### config.mk
export PLATFORM = asap7
export DESIGN_NAME = inst_fetch_flat
export DESIGN_NICKNAME = d
export VERILOG_FILES = /design/src/rtl/inst_fetch_pkg.sv /design/src/rtl/inst_fetch_if.sv /design/src/rtl/inst_fetch_skid_buffer.sv /design/src/rtl/inst_fetch.sv /design/src/flat_wrapper.sv
export SDC_FILE = /design/constraint.sdc
export NUM_CORES = 1
export LEC_CHECK = 0
export ABC_AREA = 1
export BUFFER_PORTS_ARGS = -buffer_cell BUFx2_ASAP7_75t_R
export CORE_UTILIZATION = 58
export CORNER = BC
export DETAILED_ROUTE_END_ITERATION = 12
export GPL_TIMING_DRIVEN = 0
export PLACE_DENSITY = 0.95
export SLEW_MARGIN = 20
export SYNTH_ARGS = -nofsm -noshare
export SYNTH_HDL_FRONTEND = slang
export SYNTH_SLANG_ARGS = --single-unit
### constraint.sdc
# times in ps, capacitances in fF
create_clock -name clock -period 424 [get_ports clock]
set_clock_uncertainty 20 [all_clocks]
set_input_delay 106 -clock clock [delete_from_list [all_inputs] [get_ports clock]]
set_output_delay 106 -clock clock [all_outputs]
set_load 3 [all_outputs]
### src/rtl/inst_fetch_pkg.sv
// Shared definitions for the instruction-fetch stage: reset PC, bubble word,
// FSM encodings and PC arithmetic helpers.
package inst_fetch_pkg;

    localparam logic [31:0] RESET_PC = 32'h0000_0000;
    localparam logic [31:0] NOP_INST = 32'h0000_0000;

    typedef enum logic [1:0] {
        IF_BOOT = 2'd0,
        IF_RUN  = 2'd1,
        IF_HELD = 2'd2
    } if_state_e;

    function automatic logic [31:0] pc_plus4(input logic [31:0] pc);
        return pc + 32'd4;
    endfunction

    function automatic logic [31:0] word_align(input logic [31:0] addr);
        return {addr[31:2], 2'b00};
    endfunction

endpackage

### src/rtl/inst_fetch_if.sv
// Fetch-stage bus: hazard/EX controls, instruction memory handshake and the
// IF/ID pipeline register outputs. master = fetch stage, slave = environment.
interface inst_fetch_if;
    logic        Stall;
    logic        Redirect;
    logic [31:0] Redirect_PC;
    logic        IMem_Req;
    logic [31:0] IMem_Addr;
    logic        IMem_Ready;
    logic [31:0] IMem_Data;
    logic [31:0] IF_ID_Inst;
    logic [31:0] IF_ID_PC4;
    logic        IF_ID_Valid;

    modport master (
        input  Stall, Redirect, Redirect_PC, IMem_Ready, IMem_Data,
        output IMem_Req, IMem_Addr, IF_ID_Inst, IF_ID_PC4, IF_ID_Valid
    );

    modport slave (
        output Stall, Redirect, Redirect_PC, IMem_Ready, IMem_Data,
        input  IMem_Req, IMem_Addr, IF_ID_Inst, IF_ID_PC4, IF_ID_Valid
    );
endinterface

### src/rtl/inst_fetch_skid_buffer.sv
// One-entry fetch skid buffer (instruction + PC+4) with load, drain and clear;
// clear wins over load, load wins over drain.
module inst_fetch_skid_buffer (
    input  logic        clock,
    input  logic        reset,
    input  logic        i_load,
    input  logic        i_drain,
    input  logic        i_clear,
    input  logic [31:0] i_inst,
    input  logic [31:0] i_pc4,
    output logic        o_full,
    output logic [31:0] o_inst,
    output logic [31:0] o_pc4
);
    logic        r_full;
    logic [31:0] r_inst;
    logic [31:0] r_pc4;

    always_ff @(posedge clock or negedge reset) begin
        if (!reset) begin
            r_full <= 1'b0;
            r_inst <= 32'h0;
            r_pc4  <= 32'h0;
        end else if (i_clear) begin
            r_full <= 1'b0;
        end else if (i_load) begin
            r_full <= 1'b1;
            r_inst <= i_inst;
            r_pc4  <= i_pc4;
        end else if (i_drain) begin
            r_full <= 1'b0;
        end
    end

    assign o_full = r_full;
    assign o_inst = r_inst;
    assign o_pc4  = r_pc4;
endmodule

### src/rtl/inst_fetch.sv
// Instruction-fetch stage: PC, memory request and IF/ID register with stall,
// redirect and bubble insertion. Define IF_SKID_BUFFER_EN to fetch through stalls.
module inst_fetch
    import inst_fetch_pkg::*;
(
    input  logic         clock,
    input  logic         reset,
    inst_fetch_if.master bus
);
    // state   | meaning
    // IF_BOOT | one idle cycle after reset release, no request
    // IF_RUN  | fetching at r_pc
    // IF_HELD | skid holds a word fetched during a stall, request off
    if_state_e   r_state;
    logic [31:0] r_pc;
    logic [31:0] r_if_inst;
    logic [31:0] r_if_pc4;
    logic        r_if_valid;

    logic        w_req;
    logic        w_xfer;
    logic [31:0] w_pc4;

    assign w_pc4 = pc_plus4(r_pc);

`ifdef IF_SKID_BUFFER_EN
    logic        w_skid_full;
    logic [31:0] w_skid_inst;
    logic [31:0] w_skid_pc4;

    assign w_req = (r_state == IF_RUN) && !bus.Redirect;

    inst_fetch_skid_buffer u_skid (
        .clock   (clock),
        .reset   (reset),
        .i_load  (w_xfer && bus.Stall),
        .i_drain ((r_state == IF_HELD) && !bus.Stall),
        .i_clear (bus.Redirect),
        .i_inst  (bus.IMem_Data),
        .i_pc4   (w_pc4),
        .o_full  (w_skid_full),
        .o_inst  (w_skid_inst),
        .o_pc4   (w_skid_pc4)
    );
`else
    assign w_req = (r_state == IF_RUN) && !bus.Redirect && !bus.Stall;
`endif

    assign w_xfer = w_req && bus.IMem_Ready;

    always_ff @(posedge clock or negedge reset) begin
        if (!reset) begin
            r_state    <= IF_BOOT;
            r_pc       <= RESET_PC;
            r_if_inst  <= NOP_INST;
            r_if_pc4   <= 32'h0;
            r_if_valid <= 1'b0;
        end else if (bus.Redirect) begin
            r_state    <= IF_RUN;
            r_pc       <= word_align(bus.Redirect_PC);
            r_if_inst  <= NOP_INST;
            r_if_valid <= 1'b0;
        end else begin
            case (r_state)
                IF_BOOT: begin
                    r_state <= IF_RUN;
                    if (!bus.Stall) begin
                        r_if_inst  <= NOP_INST;
                        r_if_valid <= 1'b0;
                    end
                end
                IF_RUN: begin
                    if (w_xfer) r_pc <= w_pc4;
                    if (bus.Stall) begin
`ifdef IF_SKID_BUFFER_EN
                        if (w_xfer) r_state <= IF_HELD;
`endif
                    end else if (w_xfer) begin
                        r_if_inst  <= bus.IMem_Data;
                        r_if_pc4   <= w_pc4;
                        r_if_valid <= 1'b1;
                    end else begin
                        r_if_inst  <= NOP_INST;
                        r_if_valid <= 1'b0;
                    end
                end
`ifdef IF_SKID_BUFFER_EN
                IF_HELD: begin
                    if (!bus.Stall) begin
                        r_state    <= IF_RUN;
                        r_if_inst  <= w_skid_inst;
                        r_if_pc4   <= w_skid_pc4;
                        r_if_valid <= w_skid_full;
                    end
                end
`endif
                default: r_state <= IF_BOOT;
            endcase
        end
    end

    assign bus.IMem_Req    = w_req;
    assign bus.IMem_Addr   = r_pc;
    assign bus.IF_ID_Inst  = r_if_inst;
    assign bus.IF_ID_PC4   = r_if_pc4;
    assign bus.IF_ID_Valid = r_if_valid;
endmodule

### src/flat_wrapper.sv
// flat-port wrapper written by rule: the top's interface ports become plain ports
module inst_fetch_flat import inst_fetch_pkg::*;
  (clock, reset, bus_Stall, bus_Redirect, bus_Redirect_PC, bus_IMem_Ready, bus_IMem_Data, bus_IMem_Req, bus_IMem_Addr, bus_IF_ID_Inst, bus_IF_ID_PC4, bus_IF_ID_Valid);
  inst_fetch_if bus_i ();
  input  logic clock;
  input  logic reset;
  input wire logic [$bits(bus_i.Stall)-1:0] bus_Stall;
  input wire logic [$bits(bus_i.Redirect)-1:0] bus_Redirect;
  input wire logic [$bits(bus_i.Redirect_PC)-1:0] bus_Redirect_PC;
  input wire logic [$bits(bus_i.IMem_Ready)-1:0] bus_IMem_Ready;
  input wire logic [$bits(bus_i.IMem_Data)-1:0] bus_IMem_Data;
  output wire logic [$bits(bus_i.IMem_Req)-1:0] bus_IMem_Req;
  output wire logic [$bits(bus_i.IMem_Addr)-1:0] bus_IMem_Addr;
  output wire logic [$bits(bus_i.IF_ID_Inst)-1:0] bus_IF_ID_Inst;
  output wire logic [$bits(bus_i.IF_ID_PC4)-1:0] bus_IF_ID_PC4;
  output wire logic [$bits(bus_i.IF_ID_Valid)-1:0] bus_IF_ID_Valid;
  assign bus_i.Stall = bus_Stall;
  assign bus_i.Redirect = bus_Redirect;
  assign bus_i.Redirect_PC = bus_Redirect_PC;
  assign bus_i.IMem_Ready = bus_IMem_Ready;
  assign bus_i.IMem_Data = bus_IMem_Data;
  assign bus_IMem_Req = bus_i.IMem_Req;
  assign bus_IMem_Addr = bus_i.IMem_Addr;
  assign bus_IF_ID_Inst = bus_i.IF_ID_Inst;
  assign bus_IF_ID_PC4 = bus_i.IF_ID_PC4;
  assign bus_IF_ID_Valid = bus_i.IF_ID_Valid;
  inst_fetch u_core (.clock(clock), .reset(reset), .bus(bus_i));
endmodule
; Yosys cells after proc, flatten, opt, wreduce, memory -nomap -nowiden
; Index checks and enable logic that the tools add are counted.
[totals]
elab_cells = 39
ff_bits = 99
[classes]
eq_ne = 4
n_addsub = 1
reduce_logical = 12
muxes = 15
bitwise = 2
[ops]
columns = op, n
row1 = 2-to-1 mux 32 bit, 7
row2 = case mux 32 bit (2 select lines), 1
row3 = adder 32 x 3 -> 32 bit (second input constant), 1
row4 = != test 3 bit (second input constant), 2
row5 = 2-to-1 mux 1 bit, 4
row6 = case mux 2 bit (2 select lines), 1
row7 = AND reduction 4 bit, 1
row8 = nonzero test 2 bit, 2
row9 = logical AND 1 bit, 3
row10 = AND reduction 3 bit, 1
row11 = nonzero test 3 bit, 1
row12 = == test 2 x 1 -> 1 bit (second input constant), 1
row13 = zero test 1 bit, 2
row14 = zero test 2 bit, 1
row15 = 2-to-1 mux 2 bit, 1
row16 = != test 2 bit (second input constant), 1
row17 = inverter 1 bit, 2
row18 = case mux 1 bit (2 select lines), 1
row19 = AND reduction 2 bit, 1

; Logic depth before layout (Yosys ltp)
; Gate-level depths: netlist of the first run.
[logic_depth]
word_depth = 8
mapped_depth = 8

; Least setup slack after synthesis of the first run
; OpenSTA, ideal clock, no wires.
[synth_timing]
path_type = input-to-output
start = input port bus_Redirect
end = output port bus_IMem_Req
path_buffers = 2
arrival_ps = 190.8
required_time_ps = 298.0
slack_ps = 107.2
stages = 4
cell_sequence = BUFx3 > OR3x1 > INVx1 > BUFx2
[synth_between]
elab_chain_len = 3
[synth_lines]
columns = element, line
row1 = start: declaration, flat_wrapper.sv:8  ; input wire logic [$bits(bus_i.Redirect)-1:0] bus_Redirect;
row2 = zero test 1 bit, inst_fetch.sv:46  ; assign w_req = (r_state == IF_RUN) && !bus.Redirect && !bus.Stall;
row3 = logical AND 1 bit (2 in series), inst_fetch.sv:46
row4 = end: declaration, flat_wrapper.sv:12  ; output wire logic [$bits(bus_i.IMem_Req)-1:0] bus_IMem_Req;
; No other way between the ends.

; Final worst setup path of the first run
; Same ends and word-level chain as after synthesis.

==> results_dict.tcl, run 1 <==
set metrics [dict create \
    status "finished clean" \
    fin_crit_sh_pct 80.96 \
    grt_setup_unrepaired "no" \
    drive_above_1_share_pct 30.22 \
    grt_pass1_vias 5507 \
    ir_drop_mv 5.065 \
    synthesis.area_um2 73.63 \
    min_path_type "flop to flop" \
    dp_hpwl_mm 1.352 \
    cp-start-kind "input port" \
    critPathKind "input port to output port" \
    synthArstFlopShare_pct 100.0 \
    drv_slew 0 \
    diodes 0 \
    tightest_slew_ps 88.90 \
    ant_nets 0 \
    yosysWarnings 1 \
    clkLatencyLatePin_ps 50 \
    syn_area_per_cell_um2 0.1452 \
    crit_arrival_ps 217 \
    first_pass_iters 4 \
    ctsHoldBuffers 0 \
    cts_made_buffers 9 \
    globalRoute.totalOverflow 0 \
    grt_use_total_pct 12.00 \
    synthTopCellsByArea "DFFASRHQNx1 (48%), OAI21x1 (8.2%), INVx1 (6.1%)" \
    post-route-min-period_ps 343.3 \
    hold_viol 0 \
    cp-end-kind "output port" \
    setup_viol 0 \
    core_area_um2 124.3 \
    vias 5669 \
    boundaryPins 167 \
    rows 41 \
    drt-total-wl_mm 1.706 \
    portBuffers 159 \
    synth_top_area_cell "DFFASRHQNx1" \
    via_per_inst 6.569 \
    place_congestion 0.5991 \
    synth_cells 507 \
    setup_tns_ps 0 \
    cts_max_level 3 \
    die_h_um 13.27 \
    relSlewSlack_pct 72.22 \
    final_cells 863 \
    root_buffer "BUFx4" \
    power_density_nw_per_um2 8481 \
    drc 0 \
    p_leak_nw 42.13 \
    clkSinkCount 94 \
    clk_pin_slew_ps 20 \
    synth_top_area_share_pct 48.40 \
    synth-seq-area-share_pct 48.40 \
    finalPower_mw 0.8017 \
    initial_utilization_pct 59.22 \
    post_drt_wl_per_cell_um 1.977 \
    yosysUniqueCellTypes 31 \
    drtIter0Drc 94 \
    postCtsSetupBuffers 0 \
    dieArea_um2 176.0 \
    layout.nets 845 \
    crit_required_ps 298 \
    grt_pass1_wl_mm 2.691 \
    synth_ff_type "DFFASRHQNx1" \
    dieWidth_um 13.27 \
    drv_cap 0 \
    cts_resized 0 \
    grt_max_degree 95 \
    clock_path_buffers 2 \
    syn_to_final_growth_pct 28.38 \
    fmax_mhz 2913 \
    ys_ff_latch 94 \
    cp_max_fo 10 \
    dpl.cell_count 845 \
    cts_tree "done" \
]
## cells in the final DEF, fill, tap and decap left out, types with 3 or more instances in the layout
cell type      n
AND2x2        10
AND4x1         5
AO21x1        13
AO32x1        32
AOI21x1        9
AOI22x1       27
BUFx2        175
BUFx3          6
BUFx4          9
BUFx6f         3
DFFASRHQNx1   94
INVx1        103
NAND2x1       45
NAND3x1        4
NOR2x1        51
NOR2x2         3
OAI21x1       52
OAI22x1        5
TIEHIx1       95
TIELOx1        4
XOR2x2        12
## kinds of logic after synthesis
family	after synthesis	share of synthesized area, %
flip-flops	94	48.40
AO/OA/AOI/OAI	144	23.78
buffers and inverters	132	9.485
AND/OR/NAND/NOR	123	15.60
XOR/XNOR	12	2.614
other	2	0.1188
## synthesized netlist by cell type (2+ instances only)
cell type and number:
AOI22x1 27, NAND2x1 45, NAND2x2 2, AO32x1 32, AOI21x1 9, INVx1 103, OAI22x1 5, DFFASRHQNx1 94
AO21x1 13, NOR2x2 3, AND4x1 5, OAI21x1 52, NOR2x1 51, BUFx6f 3, BUFx4f 2, NAND3x1 4
OA21x2 2, BUFx3 5, AO221x1 2, BUFx2 17, AND2x2 10, XOR2x2 12
## layer usage
layer / global-route usage, % / share of wire, % / wire, um / up-vias
M1: - / - / - / 2092
M2: 23.99 / 30 / 519 / 2992
M3: 24.68 / 50 / 852 / 501
M4: 6.251 / 16 / 268 / 82
M5: 4.196 / 3.8 / 65 / 2
M6: 0 / 0 / 0 / 0
M7: 0 / 0 / 0 / -
## flip-flops by register name, indices dropped and copies added, names as in the netlist
register	cells
u_core.bus.IF_ID_Inst	32
u_core.bus.IF_ID_PC4	30
u_core.bus.IMem_Addr	30
u_core.bus.IF_ID_Valid	1
u_core.r_state	1
## metrics by stage
| step | setup WS [ps] | cell area, um2 | util [%] | hold WS [ps] |
|---|---|---|---|---|
| 2_1_floorplan | 107.2 | 77.87 | - | 16.97 |
| 4_1_cts | 81.25 | 93.88 | 75.50 | 18.53 |
| 5_1_grt | 77.77 | 94.52 | 76.02 | 19.76 |
| 6_report | 80.72 | 94.52 | 76.02 | 18.24 |
| 3_5_place_dp | 81.64 | 91.87 | 73.89 | 18.42 |
| 3_3_place_gp | 82.40 | 91.85 | 73.87 | 18.12 |
## report_power, final
group / internal [mW] / total, mW / switching (mW)
logic: 0.101 / 0.258 / 0.157
registers: 0.289 / 0.317 / 0.0281
clock network: 0.109 / 0.227 / 0.118
total: 0.499 / 0.802 / 0.303
## critical path, stage by stage
cell and delay (ps):
BUFx3 15, OR3x1 29, INVx1 19, BUFx2 25
BUFx2 20
## final timing paths
path | start | endpoint | slack [ps] | depth (start not counted)
setup / recovery | bus_Redirect | bus_IMem_Req | 81 | 5
hold / removal | u_core.bus.IF_ID_PC4[10] | u_core.bus.IF_ID_PC4[10] | 18 | 1
setup reg to reg | u_core.bus.IMem_Addr[2] | u_core.bus.IF_ID_PC4[25] | 191 | 7
hold reg to reg | u_core.bus.IF_ID_PC4[10] | u_core.bus.IF_ID_PC4[10] | 18 | 1
max in group asynchronous | reset | u_core.bus.IF_ID_PC4[10] | 259 | 3
min in group asynchronous | reset | u_core.bus.IF_ID_PC4[24] | 39 | 1
## area by class of cell
class,count,area (um2)
clock inverters,3,0.2770
repair buffers,161,12.25
inverters,105,4.636
clock buffers,13,1.735
plain buffers,27,2.347
fillers,600,29.82
flip-flops and latches,94,35.63
tie cells,99,4.330
well taps,82,2.391
multi-input cells,279,30.92
Power figures use the tool's default switching activity.
==> run 2, diff against run 1 <==
Settings changed: CORE_UTILIZATION 58 to 53, PLACE_DENSITY 0.95 to 0.93.
Clock period 424 ps to 320 ps, I/O delays scaled along.
==> run 2 against run 1 <==
Against the previous run: clock power up 8.8%; register-to-register slack got worse by 110 ps; hold slack worse by 6.5 ps; utilization is 6.8 points lower; die area grew 8.0%; via count decreased by 0.19%.
==> results_dict.tcl, run 2 (same netlist as run 1, synthesis figures left out) <==
set metrics [dict create \
    clkLatencyLatePin_ps 49 \
    post-route-min-period_ps 292.1 \
    boundaryPins 167 \
    cpMaxStageDelayCell "OR3x1" \
    vias 5658 \
    grt_setup_unrepaired "no" \
    diodes 0 \
    power_density_nw_per_um2 10720 \
    clock_path_buffers 2 \
    wl_m4_um 265 \
    grt_pass1_wl_mm 2.726 \
    wl_m2_um 534 \
    dieWidth_um 13.79 \
    grt_use_total_pct 11.11 \
    largest_reg_flops 32 \
    fmax_mhz 3424 \
    clkSinkCount 94 \
    drv_slew 0 \
    layout_common_cells "BUFx2 (178), INVx1 (103), TIEHIx1 (95)" \
    initial_utilization_pct 54.12 \
    ir_drop_mv 4.735 \
    setup_viol 0 \
    place_congestion 0.5874 \
    fillCellCount 656 \
    core_area_um2 136.0 \
    place_area_um2 91.99 \
    hold_slack_ps 11.78 \
    drive_above_1_share_pct 30.13 \
    layout.nets 846 \
    dpl.cell_count 849 \
    tightest_slew_ps 55.21 \
    ant_nets 0 \
    dp_hpwl_mm 1.364 \
    cts_tree "done" \
    cts_made_buffers 9 \
    clk_pin_slew_ps 20 \
    final_area_um2 94.19 \
    min_path_type "input port to asynchronous set/reset pin" \
    cp_max_fo 10 \
    cp-end-kind "output port" \
    drt-total-wl_mm 1.723 \
    globalRoute.totalOverflow 0 \
    first_pass_iters 4 \
    final_common_cell "BUFx2" \
    critPathKind "input port to output port" \
    hold_viol 0 \
    grt_max_degree 95 \
    crit_required_ps 220 \
    syn_to_final_growth_pct 27.92 \
    drc 0 \
    dieArea_um2 190.1 \
    cts_resized 0 \
    cp-start-kind "input port" \
    drv_cap 0 \
    relSlewSlack_pct 82.75 \
    status "finished clean" \
    portBuffers 159 \
    postCtsSetupBuffers 0 \
    die_h_um 13.79 \
    via_per_inst 6.533 \
    fin_crit_sh_pct 91.27 \
    grt_pass1_vias 5578 \
    p_leak_nw 41.64 \
    drtIter0Drc 101 \
    cts_max_level 3 \
    cp_cell_sequence "BUFx3, OR3x1, INVx1, BUFx2, BUFx2" \
    critical-path-max-stage-delay_ps 29 \
    setup_tns_ps 0 \
    rows 43 \
    root_buffer "BUFx4" \
    dr_wl_m3_um 857 \
    path_common_cell "BUFx2" \
    post_drt_wl_per_cell_um 1.990 \
    final_cells 866 \
    crit_arrival_ps 192 \
    finalPower_mw 1.010 \
]
==> run 2: changes by cell type in the layout (fill, tap and decap cells not counted) <==
cell    delta
INVx5      -2
BUFx12     -2
BUFx2      +3
==> run 2: worst paths after layout <==
path	from	endpoint	slack, ps	cells after the start
min in group clock	u_core.bus.IF_ID_PC4[6]	u_core.bus.IF_ID_PC4[6]	18	1
setup reg to reg	u_core.bus.IMem_Addr[2]	u_core.bus.IMem_Addr[25]	84	7
max in group asynchronous	reset	u_core.bus.IF_ID_Inst[8]	197	4
hold reg to reg	u_core.bus.IF_ID_PC4[6]	u_core.bus.IF_ID_PC4[6]	18	1
setup / recovery	bus_Redirect	bus_IMem_Req	28	5
hold / removal	reset	u_core.bus.IF_ID_PC4[24]	12	2
==> run 2: layout make-up <==
class	count	area, um2	area share (%)
well taps	86	2.508	2.663
flip-flops and latches	94	35.63	37.83
clock inverters	1	0.07290	0.07740
multi-input cells	279	30.92	32.83
tie cells	99	4.330	4.598
inverters	105	4.636	4.923
clock buffers	13	1.414	1.502
plain buffers	27	2.347	2.492
repair buffers	162	12.32	13.08
==> run 2: metrics by stage <==
stage	util, %	setup WS [ps]
2_1_floorplan	-	55.24
3_3_place_gp	67.60	30.70
3_5_place_dp	67.61	29.41
4_1_cts	68.71	28.30
5_1_grt	69.23	21.62
6_report	69.23	27.92
==> run 2: critical path, delay by kind of cell <==
| kind | cells | cell delay, ps |
|---|---|---|
| buffers and inverters | 4 | 80 |
| and+or+nand+nor | 1 | 29 |
==> run 2: where the power goes <==
part	switching [mW]	internal [mW]
registers	0.0371	0.384
logic	0.209	0.134
clock network	0.142	0.105
==> run 2: layer usage <==
metal | vias up | global-route usage (%) | share of wire (%)
M1 | 2092 | - | -
M3 | 474 | 23.03 | 50
M4 | 85 | 5.862 | 15
M5 | 0 | 3.761 | 3.8
M6 | 0 | 0 | 0
M2 | 3007 | 21.87 | 31
M7 | - | 0 | 0
==> run 2: timing repair <==
action	4_1_cts	5_1_grt
hold buffers	0	1
endpoints found under the setup margin	0	0
endpoints found under the hold margin	0	1
==> run 3, diff against run 2 <==
Settings changed: SLEW_MARGIN 20 to 15, SYNTH_HIERARCHICAL set to 1, SYNTH_MINIMUM_KEEP_SIZE set to 0.
==> run 3 against run 2 <==
Against the previous run: final cell count up 1.4%; maximum frequency is 0.70% higher; hold slack improved by 3.4 ps; synthesized cell count rose by 2.2%; sequential share of layout area down 0.29 points; power increased by 8.4%; worst setup slack better by 2.0 ps; critical endpoint unchanged; sequential power is 1% lower.
==> results_dict.tcl, run 3 <==
set metrics [dict create \
    status "finished clean" \
    clkSinkCount 94 \
    relSlewSlack_pct 77.29 \
    synth_top_area_share_pct 48.62 \
    worstRegToRegCells 8 \
    first_pass_iters 4 \
    post_drt_wl_per_cell_um 2.000 \
    cts_resized 0 \
    yosysWarnings 33 \
    drv_slew 0 \
    drtIter0Drc 137 \
    drv_cap 0 \
    layout.nets 857 \
    setup_tns_ps 0 \
    comb_power_share_pct 31.1 \
    yosysUniqueCellTypes 27 \
    initial_utilization_pct 53.87 \
    grt_max_degree 34 \
    netlist_top_cells_count "INVx1 (109), DFFASRHQNx1 (94), NAND2x1 (66)" \
    via_per_inst 6.574 \
    postCtsSetupBuffers 0 \
    fmax_mhz 3448 \
    ys_ff_latch 94 \
    rows 43 \
    cp-end-kind "output port" \
    drive_above_1_share_pct 29.29 \
    cts_made_buffers 9 \
    vias 5772 \
    portBuffers 159 \
    grt_pass1_wl_mm 2.805 \
    synth_top_area_cell "DFFASRHQNx1" \
    r2r_end "u_core/bus.IF_ID_PC4[19]" \
    switching_share_pct 35.51 \
    fin_crit_sh_pct 90.64 \
    drt-total-wl_mm 1.756 \
    synthesis.area_um2 73.29 \
    ir_drop_mv 4.502 \
    cp-start-kind "input port" \
    critPathKind "input port to output port" \
    ant_nets 0 \
    p_clk_share_pct 30.9 \
    syn_area_per_cell_um2 0.1415 \
    synth_most_common_cell "INVx1" \
    tightest_slew_ps 72.67 \
    root_buffer "BUFx4" \
    drc 0 \
    cts_max_level 3 \
    cp_max_fo 10 \
    synthArstFlopShare_pct 100.0 \
    p_leak_nw 42.65 \
    dp_hpwl_mm 1.433 \
    power_density_nw_per_um2 11530 \
    p_seq_share_pct 38.0 \
    hold_viol 0 \
    setup_viol 0 \
    final_common_cell "BUFx2" \
    syn_to_final_growth_pct 29.50 \
    post-route-min-period_ps 290.0 \
    power_switching_mw 0.3887 \
    r2r_setup_slack_ps 85 \
    r2r-start "u_core/bus.IMem_Addr[3]" \
    die_h_um 13.76 \
    largest_reg_flops 32 \
    finalPower_mw 1.095 \
    synth_cells 518 \
    synth_ff_type "DFFASRHQNx1" \
    crit_arrival_ps 190 \
    place_congestion 0.5801 \
    clk_pin_slew_ps 19 \
    cts_tree "done" \
    dieWidth_um 13.76 \
    clock_path_buffers 2 \
    globalRoute.totalOverflow 0 \
    ctsHoldBuffers 0 \
    min_path_type "input port to asynchronous set/reset pin" \
    crit_required_ps 220 \
    diodes 0 \
    boundaryPins 167 \
    grt_pass1_vias 5732 \
    p_int_mw 0.7060 \
    layout_common_cells "BUFx2 (178), INVx1 (109), TIEHIx1 (95)" \
    clkLatencyLatePin_ps 48 \
    grt_setup_unrepaired "no" \
    synthTopCellsByArea "DFFASRHQNx1 (49%), OAI21x1 (9.7%), NAND2x1 (7.9%)" \
    synth-seq-area-share_pct 48.62 \
    grt_use_total_pct 11.43 \
    core_area_um2 136.0 \
    final_core_util_pct 69.77 \
    dieArea_um2 189.3 \
]
-- run 3: critical path, cell delays in order --
cell and delay, ps:
BUFx3 15, OR3x1 28, INVx1 19, BUFx2 26, BUFx2 21
-- run 3: cell families after synthesis --
family                 after synthesis  share of synthesized area, %
flip-flops                          94                         48.62
AND/OR/NAND/NOR                    135                         16.91
other                                2                        0.1194
XOR/XNOR                             4                        0.8753
buffers and inverters              137                         9.668
AO/OA/AOI/OAI                      146                         23.81
-- run 3: layer usage --
layer	global-route usage, %	part of all wire [%]	vias up	wire length (um)
M7	0	0	-	0
M4	6.110	15	85	261
M6	0	0	0	0
M1	-	-	2109	-
M5	2.897	3.1	0	54
M3	24.32	52	465	907
M2	22.60	30	3113	533
-- run 3: layout make-up --
| class | count | area (um2) |
|---|---|---|
| plain buffers | 27 | 2.260 |
| clock buffers | 15 | 2.318 |
| fillers | 701 | 41.13 |
| inverters | 110 | 4.826 |
| multi-input cells | 285 | 30.49 |
| flip-flops and latches | 94 | 35.63 |
| well taps | 86 | 2.508 |
| tie cells | 99 | 4.330 |
| repair buffers | 162 | 12.55 |
-- run 3: worst max path at each step --
stage / startpoint / to / depth (start not counted)
after floorplan: bus_Redirect / bus_IMem_Req / 4
after global placement: bus_Redirect / bus_IMem_Req / 5
after detailed placement: bus_Redirect / bus_IMem_Req / 5
after CTS: bus_Redirect / bus_IMem_Req / 5
after global routing: bus_Redirect / bus_IMem_Req / 5
final: bus_Redirect / bus_IMem_Req / 5
-- run 3: power by group through the flow --
stage	clock, mW	sequential, mW	combinational, mW
CTS	0.340	0.416	0.341
finish	0.338	0.416	0.340
detailed placement	0	0.426	0.339
floorplan	0	0.422	0.229
global placement	0	0.426	0.330
global route	0.352	0.419	0.356
-- run 3: stage by stage --
stage / area [um2] / instances / setup slack, ps / hold WS, ps
3_5_place_dp: 92.60 / 863 / 31.40 / 18.50
2_1_floorplan: 77.54 / 615 / 55.80 / 16.90
3_3_place_gp: 91.64 / 860 / 32.76 / 18.02
5_1_grt: 94.92 / 878 / 27.54 / 13.47
4_1_cts: 94.92 / 878 / 31.16 / 14.70
6_report: 94.92 / 878 / 29.96 / 15.22
